==> src/rtl/mem_arbiter.sv <==
// Arbiter for the memory controller's single request channel: the LSB has priority,
// instruction fetch is protected against starvation, and fetches abort on a jump.
module mem_arbiter #(
  parameter int STARVE_LIMIT = 3,
  parameter int CNT_W        = 2
) (
  input  logic        clk,
  input  logic        rst,
  input  logic        rdy,
  input  logic        jump_flag,
  input  logic        ic_req,
  input  logic [31:0] ic_addr,
  output logic        ic_done,
  output logic [31:0] ic_rdata,
  input  logic        lsb_req,
  input  logic        lsb_wr,
  input  logic [31:0] lsb_addr,
  input  logic [31:0] lsb_wdata,
  input  logic [2:0]  lsb_size,
  output logic        lsb_done,
  output logic [31:0] lsb_rdata,
  output logic        mc_valid,
  output logic        mc_wr,
  output logic [31:0] mc_addr,
  output logic [31:0] mc_wdata,
  output logic [2:0]  mc_size,
  input  logic        mc_done,
  input  logic [31:0] mc_rdata
);

  localparam logic [1:0] IDLE      = 2'd0;
  localparam logic [1:0] GRANT_IC  = 2'd1;
  localparam logic [1:0] GRANT_LSB = 2'd2;
  localparam logic [1:0] GAP       = 2'd3;

  localparam logic [CNT_W-1:0] LIMIT   = CNT_W'(STARVE_LIMIT);
  localparam logic [CNT_W-1:0] CNT_MAX = {CNT_W{1'b1}};

  logic [1:0]       state_reg, state_next;
  logic [CNT_W-1:0] starve_cnt_reg, starve_cnt_next;
  logic             mc_valid_reg, mc_valid_next;
  logic             mc_wr_reg, mc_wr_next;
  logic [31:0]      mc_addr_reg, mc_addr_next;
  logic [31:0]      mc_wdata_reg, mc_wdata_next;
  logic [2:0]       mc_size_reg, mc_size_next;
  logic             ic_done_reg, ic_done_next;
  logic             lsb_done_reg, lsb_done_next;
  logic [31:0]      ic_rdata_reg, ic_rdata_next;
  logic [31:0]      lsb_rdata_reg, lsb_rdata_next;
  logic             starved;

  assign starved = ic_req && (starve_cnt_reg >= LIMIT);

  always_comb begin
    state_next      = state_reg;
    starve_cnt_next = starve_cnt_reg;
    mc_valid_next   = mc_valid_reg;
    mc_wr_next      = mc_wr_reg;
    mc_addr_next    = mc_addr_reg;
    mc_wdata_next   = mc_wdata_reg;
    mc_size_next    = mc_size_reg;
    ic_done_next    = 1'b0;
    lsb_done_next   = 1'b0;
    ic_rdata_next   = ic_rdata_reg;
    lsb_rdata_next  = lsb_rdata_reg;

    case (state_reg)
      IDLE: begin
        if (lsb_req && !starved) begin
          state_next    = GRANT_LSB;
          mc_valid_next = 1'b1;
          mc_wr_next    = lsb_wr;
          mc_addr_next  = lsb_addr;
          mc_wdata_next = lsb_wdata;
          mc_size_next  = lsb_size;
          if (ic_req && (starve_cnt_reg != CNT_MAX))
            starve_cnt_next = starve_cnt_reg + 1'b1;
        end else if (ic_req && !jump_flag) begin
          state_next      = GRANT_IC;
          mc_valid_next   = 1'b1;
          mc_wr_next      = 1'b0;
          mc_addr_next    = ic_addr;
          mc_wdata_next   = 32'd0;
          mc_size_next    = 3'd4;
          starve_cnt_next = '0;
        end
      end
      GRANT_IC: begin
        // An abort wins over a coincident completion: the fetched word is stale.
        if (jump_flag || !ic_req) begin
          state_next    = GAP;
          mc_valid_next = 1'b0;
        end else if (mc_done) begin
          state_next    = GAP;
          mc_valid_next = 1'b0;
          ic_done_next  = 1'b1;
          ic_rdata_next = mc_rdata;
        end
      end
      GRANT_LSB: begin
        if (mc_done) begin
          state_next     = GAP;
          mc_valid_next  = 1'b0;
          lsb_done_next  = 1'b1;
          lsb_rdata_next = mc_rdata;
        end
      end
      default: state_next = IDLE;
    endcase
  end

  always_ff @(posedge clk) begin
    if (rst) begin
      state_reg      <= IDLE;
      starve_cnt_reg <= '0;
      mc_valid_reg   <= 1'b0;
      mc_wr_reg      <= 1'b0;
      mc_addr_reg    <= 32'd0;
      mc_wdata_reg   <= 32'd0;
      mc_size_reg    <= 3'd0;
      ic_done_reg    <= 1'b0;
      lsb_done_reg   <= 1'b0;
      ic_rdata_reg   <= 32'd0;
      lsb_rdata_reg  <= 32'd0;
    end else if (rdy) begin
      state_reg      <= state_next;
      starve_cnt_reg <= starve_cnt_next;
      mc_valid_reg   <= mc_valid_next;
      mc_wr_reg      <= mc_wr_next;
      mc_addr_reg    <= mc_addr_next;
      mc_wdata_reg   <= mc_wdata_next;
      mc_size_reg    <= mc_size_next;
      ic_done_reg    <= ic_done_next;
      lsb_done_reg   <= lsb_done_next;
      ic_rdata_reg   <= ic_rdata_next;
      lsb_rdata_reg  <= lsb_rdata_next;
    end else begin
      // Frozen: everything holds except the done strobes, which must not repeat.
      ic_done_reg  <= 1'b0;
      lsb_done_reg <= 1'b0;
    end
  end

  assign mc_valid  = mc_valid_reg;
  assign mc_wr     = mc_wr_reg;
  assign mc_addr   = mc_addr_reg;
  assign mc_wdata  = mc_wdata_reg;
  assign mc_size   = mc_size_reg;
  assign ic_done   = ic_done_reg;
  assign ic_rdata  = ic_rdata_reg;
  assign lsb_done  = lsb_done_reg;
  assign lsb_rdata = lsb_rdata_reg;

endmodule
==> config.mk <==
export PLATFORM = asap7
export DESIGN_NAME = mem_arbiter
export DESIGN_NICKNAME = d
export VERILOG_FILES = /design/src/rtl/mem_arbiter.sv
export SDC_FILE = /design/constraint.sdc
export NUM_CORES = 1
export LEC_CHECK = 0
export BUFFER_PORTS_ARGS = -buffer_cell BUFx2_ASAP7_75t_R
export CAP_MARGIN = 20
export CORE_MARGIN = 1.2
export CORE_UTILIZATION = 40
export CORNER = TC
export DETAILED_ROUTE_END_ITERATION = 8
export PLACE_DENSITY = 0.68
export SLEW_MARGIN = 5
export SYNTH_ARGS = -nofsm -noshare
export SYNTH_HDL_FRONTEND = slang
export SYNTH_SLANG_ARGS = --single-unit
==> constraint.sdc <==
# times in ps, capacitances in fF
create_clock -name clk -period 690 [get_ports clk]
set_input_delay 34.5 -clock clk [delete_from_list [all_inputs] [get_ports clk]]
set_output_delay 34.5 -clock clk [all_outputs]
set_load 0.5 [all_outputs]
==> results_dict.tcl, run 1 <==
set metrics [dict create \
    num_rows 54 \
    crit_type "reg2reg" \
    rrSetupSlack_ps 323 \
    r2r_start "state_reg[0]" \
    slowest_stage "AO21x2" \
    power.internal_uw 454 \
    dieArea_sq_um 302 \
    grt.overflow.total 0 \
    cts_tree "done" \
    synth_fp_nets 810 \
    dr_wl_m3_microns 1120 \
    tightest_slew_ps 205 \
    first_pass_iters 4 \
    top_usage_layer "M2" \
    gp_congestion 0.570 \
    cp.arrival_ps 438 \
    portBuffers 273 \
    critPathMaxFanout 45 \
    grt.total_usage_pct 9.54 \
    die_y_microns 17.4 \
    finalCritPeriodShare_pct 53.2 \
    hold_end "mc_addr[21]" \
    initial_core_util_pct 41.3 \
    power_frac_comb_pct 17.1 \
    cap_violations 0 \
    ys_ff_latch 139 \
    drc_errors 0 \
    vdd_ir_drop_max_v 0.00176 \
    r2r_end "mc_addr[9]" \
    fin_nets 1290 \
    m2_length_microns 901 \
    final-setup-viol-count 0 \
    clkLatencyLatePin_ps 83 \
    fin_crit_ps 367 \
    htreeDepth 4 \
    sw_frac_of_total_pct 26.7 \
    hold_class "in2reg" \
    ant_nets 0 \
    io_pins 274 \
    fin_skew_ps 5.19 \
    numCtsBuffers 17 \
    yosysSeqAreaShare_pct 45.2 \
    crit_path_start_kind "flop" \
    cts-root-buf "BUFx4" \
    antenna_cells 0 \
    reg2regPathDepth 6 \
    p_switching_uw 165 \
    slowest_delay_ps 81 \
    multiInputGateArea_sq_um 38.1 \
    core_area_sq_um 217 \
    drt_iter0_drc 235 \
    ys_types 26 \
    hold_viol 0 \
    use_m2_pct 20.9 \
    dpl.hpwl_microns 1550 \
    status "completed" \
    synth.avg_cell_area_sq_um 0.134 \
    drive_gt1_share_pct 57.4 \
    ctsResizeCount 0 \
    grt_pass1_vias 7597 \
    dr_wl_m4_microns 347 \
    max_freq_mhz 2720 \
    cp-end-kind "flop" \
    wl_per_cell_microns 1.97 \
    grt_setup_unrepaired "false" \
    cts_sinks 139 \
    yosysWarningCount 1 \
    cts_max_path_buffers 2 \
    grtUsagem3_pct 17.2 \
    die_w_microns 17.4 \
    p_clk_share_pct 40.4 \
    setup_tns_ps 0 \
    fillCellCount 1000 \
    grt_max_degree 79 \
    wirelength_microns 2500 \
    synthCells 671 \
    worstPathCellList "INVx1, OR3x1, AO21x2, BUFx3, AOI221x1, BUFx2" \
    vias 8167 \
    powerDensity_nw_per_um2 4690 \
    synthesis.area_sq_um 89.8 \
    leakage_nw 120 \
    seq_power_share_pct 42.5 \
    vias_per_cell 6.42 \
    power_uw 619 \
    min_from "ic_addr[21]" \
    synthToLayoutAreaGrowth_pct 47.0 \
    hold_depth 4 \
    grtUsagem4_pct 5.66 \
    relSlewSlack_pct 36.0 \
    grt_pass1_wl_microns 3760 \
    clkTransAtPathRegs_ps 17 \
    maxSlewViolCount 0 \
    required_ps 760 \
    regArea_sq_um 40.5 \
]
## Yosys cell counts, drive strengths merged
master | n | area (sq um)
INV | 145 | 6.37
DFFHQN | 139 | 40.5
NAND2 | 67 | 5.86
OA211 | 65 | 7.58
BUF | 59 | 4.72
AND2 | 36 | 3.15
AO32 | 35 | 4.08
AOI221 | 33 | 6.74
AOI21 | 32 | 3.73
OAI21 | 32 | 3.73
OA21 | 7 | 0.714
AO21 | 4 | 0.350
AND3 | 3 | 0.262
AOI211 | 2 | 0.350
NOR2 | 2 | 0.175
OA31 | 2 | 0.437
OR3 | 2 | 0.175
OR5 | 2 | 0.248
AND4 | 1 | 0.102
AND5 | 1 | 0.117
AO31 | 1 | 0.233
OR2 | 1 | 0.0875
## area by class of cell
cell class,count,share of cell area [%]
Clock buffer,21,3.28
Sequential cell,139,30.7
Multi-Input combinational cell,328,28.9
Tap cell,108,2.39
Inverter,145,4.84
Timing Repair Buffer,520,28.8
Clock inverter,11,1.05
## power groups by stage
stage	Clock (mW)	Combinational, mW	Sequential, mW
after floorplan	0	0.0494	0.270
after global routing	0.260	0.112	0.263
after global placement	0	0.0792	0.271
final	0.250	0.106	0.263
after detailed placement	0	0.0795	0.271
after CTS	0.252	0.101	0.263
## repair_timing
action,in CTS,in global routing
setup buffers,0,0
hold buffers,207,33
setup endpoints to repair,0,0
endpoints found under the hold margin,135,39
## how the worst max path moves through the flow
stage	startpoint	endpoint	slack [ps]	depth (start not counted)
2_1_floorplan	state_reg[0]	lsb_rdata[22]	426	6
3_3_place_gp	ic_req	mc_wdata[22]	278	6
3_5_place_dp	ic_req	mc_wdata[31]	276	6
4_1_cts	state_reg[0]	mc_addr[5]	330	6
5_1_grt	state_reg[0]	mc_addr[9]	310	6
6_report	state_reg[0]	mc_addr[9]	323	6
## critical path: cells and delay by family (launching register included)
| family | cells | cell delay [ps] |
|---|---|---|
| buffers and inverters | 3 | 125 |
| and+or+nand+nor | 1 | 36 |
| DFF | 1 | 72 |
| AOI/OAI and AO/OA | 2 | 108 |
## layout by cell type, fill, tap and decap left out, types with 4 or more instances in the layout
cell | synthesis | final
DFFHQNx1 | 139 | 139
BUFx3 | 9 | 7
BUFx10 | 0 | 18
NAND2x1 | 67 | 67
INVx1 | 144 | 143
AND2x2 | 36 | 36
BUFx2 | 46 | 513
OA211x2 | 65 | 65
INVx6 | 0 | 4
AO32x1 | 35 | 35
OAI21x1 | 32 | 32
AOI221x1 | 33 | 33
OA21x2 | 7 | 7
AOI21x1 | 32 | 32
## logic make-up after synthesis
| logic type | Yosys count | share of synthesized area, % |
|---|---|---|
| AO/OA/AOI/OAI | 213 | 31.1 |
| buffers and inverters | 204 | 12.4 |
| flip-flops | 139 | 45.2 |
| AND/OR/NAND/NOR | 115 | 11.3 |
## metrics by stage
step / setup slack (ps) / hold slack, ps / instance area [sq um] / util [%] / instances
after floorplan: 426 / 37.3 / 89.8 / - / 671
after global placement: 278 / 58.7 / 109 / 50.0 / 1000
after detailed placement: 276 / 58.9 / 109 / 50.0 / 1000
after CTS: 330 / -3.59 / 130 / 59.6 / 1239
after global routing: 310 / 0.105 / 132 / 60.7 / 1272
final: 323 / 4.01 / 132 / 60.7 / 1272
## per-layer routing
layer	vias up	share of wire [%]
M1	3215	-
M2	4194	36
M3	619	45
M4	139	14
M5	0	5.2
M6	0	0
M7	-	0
No activity file was read; power rests on OpenSTA's default activity.
==> run 2: changes to the inputs <==
==> constraint.sdc (replaced) <==
# times in ps, capacitances in fF
create_clock -name clk -period 360 [get_ports clk]
set_input_delay 18 -clock clk [delete_from_list [all_inputs] [get_ports clk]]
set_output_delay 18 -clock clk [all_outputs]
set_load 0.5 [all_outputs]
==> run 2 against run 1 <==
Effect of this change:
- sequential cell count stayed put
- global-route usage increased by 0.076 points
- hold slack worse by 3.2 ps
- largest cell class is now non-clock buffers
- register-to-register slack worse by 290 ps
- critical path depth unchanged
- sequential power grew 92%
- first-iteration DRC count shrank 6.8%
- final cell count increased by 13%
- combinational power rose by 120%
- die area did not move
- non-clock buffer count up 162
- critical endpoint is now lsb_rdata[4]
- largest power group unchanged
- critical path type unchanged
- clock-buffer cell count did not move
==> results_dict.tcl, run 2 (synthesis gave the netlist of run 1 again) <==
set metrics [dict create \
    r2r_start "state_reg[0]" \
    portBuffers 273 \
    htreeDepth 4 \
    post-cts-setup-buffer-count 0 \
    io_pins 274 \
    timing.hold.ws_ps 0.838 \
    cts_max_path_buffers 2 \
    hold_depth 5 \
    cts_tree "done" \
    grt.total_usage_pct 9.61 \
    required_ps 430 \
    clkTransAtPathRegs_ps 17 \
    drive_gt1_share_pct 62.6 \
    mostFrequentLayoutCells "670 x BUFx2, 143 x INVx1, 139 x DFFHQNx1" \
    num_rows 54 \
    maxSlewViolCount 0 \
    cp.arrival_ps 395 \
    critPathMaxFanout 57 \
    crit_path_start_kind "flop" \
    cts_sinks 139 \
    die_w_microns 17.4 \
    setup_ws_ps 34.6 \
    fin_skew_ps 4.74 \
    vias_per_cell 6.34 \
    dp_cells 1005 \
    grt_max_degree 71 \
    wirelength_microns 2770 \
    drt_iter0_drc 219 \
    dpl.hpwl_microns 1580 \
    critPathLaunch "state_reg[0]" \
    grt_setup_unrepaired "false" \
    first_pass_iters 4 \
    crit_type "reg2reg" \
    fin_nets 1452 \
    vdd_ir_drop_max_v 0.00330 \
    power_mw 1.24 \
    fillCellCount 982 \
    grt_pass1_vias 7542 \
    postLayoutCoreUtil_pct 66.7 \
    grt.overflow.total 0 \
    hold_class "in2reg" \
    relSlewSlack_pct 43.7 \
    hold_viol 0 \
    cp-end-kind "flop" \
    placed_area_sq_um 110 \
    setup_tns_ps 0 \
    max_freq_mhz 3070 \
    wl_per_cell_microns 1.93 \
    layout.cells.non_filler 1434 \
    dieArea_sq_um 302 \
    layout_commonest_cell "BUFx2" \
    fin_area_sq_um 145 \
    die_y_microns 17.4 \
    rrSetupSlack_ps 35 \
    drc_errors 0 \
    tightest_slew_ps 180 \
    vias 9089 \
    grt_pass1_wl_microns 3760 \
    status "completed" \
    core_area_sq_um 217 \
    ant_nets 0 \
    cap_violations 0 \
    hold_end "mc_addr[4]" \
    ctsResizeCount 0 \
    synthToLayoutAreaGrowth_pct 61.4 \
    initial_core_util_pct 41.3 \
    dp_slack_ps 68.2 \
    finalCritPeriodShare_pct 90.4 \
    reg2regPathDepth 6 \
    powerDensity_nw_per_um2 8540 \
    min_from "ic_addr[4]" \
    cts-root-buf "BUFx4" \
    numCtsBuffers 17 \
    r2r_end "lsb_rdata[4]" \
    fin_crit_ps 325 \
    leakage_nw 136 \
    antenna_cells 0 \
    gp_congestion 0.557 \
    clkLatencyLatePin_ps 82 \
    final-setup-viol-count 0 \
]
-- run 2: cell types whose count changed in the layout (fill, tap and decap cells not counted), sizes merged --
cell	delta
BUF	+162
INV	-2
CKINVDC	+2
-- run 2: where the power goes --
group	internal, mW	switching, mW	total, mW
logic	0.135	0.103	0.238
clock network	0.285	0.210	0.495
registers	0.491	0.0138	0.505
-- run 2: repair_timing --
| item | CTS | global route |
|---|---|---|
| hold buffers | 209 | 188 |
| endpoints found under the hold margin | 137 | 101 |
| endpoints found under the setup margin | 0 | 0 |
-- run 2: worst max path at each step --
stage | endpoint | slack, ps | depth (start not counted)
after floorplan | lsb_rdata[22] | 96 | 6
after global placement | mc_valid | 72 | 5
after detailed placement | mc_valid | 68 | 5
after CTS | mc_addr[27] | 45 | 6
after global routing | lsb_rdata[3] | 26 | 6
final | lsb_rdata[4] | 35 | 6
-- run 2: routing by layer --
metal / vias to the layer above / routed length, microns / global-route usage [%]
M5: 2 / 129 / 3.99
M4: 160 / 378 / 5.77
M1: 3539 / - / -
M2: 4685 / 960 / 20.5
M7: - / 0 / 0
M6: 0 / 0 / 0
M3: 703 / 1310 / 17.3
-- run 2: worst max-delay path, cell delays in order (launching register included) --
cell and delay [ps]:
DFFHQNx1 73, INVx1 26, OR3x1 68, BUFx24 52
NAND2x1 21, OA211x2 29, BUFx2 19
-- run 2: final cells by class --
cell class / count / area (sq um) / area share, %
Clock buffer: 21 / 4.56 / 3.15
Inverter: 145 / 6.39 / 4.41
Sequential cell: 139 / 40.5 / 28.0
Timing Repair Buffer: 682 / 50.4 / 34.8
Tap cell: 108 / 3.15 / 2.17
Multi-Input combinational cell: 328 / 38.1 / 26.3
Clock inverter: 11 / 1.76 / 1.22
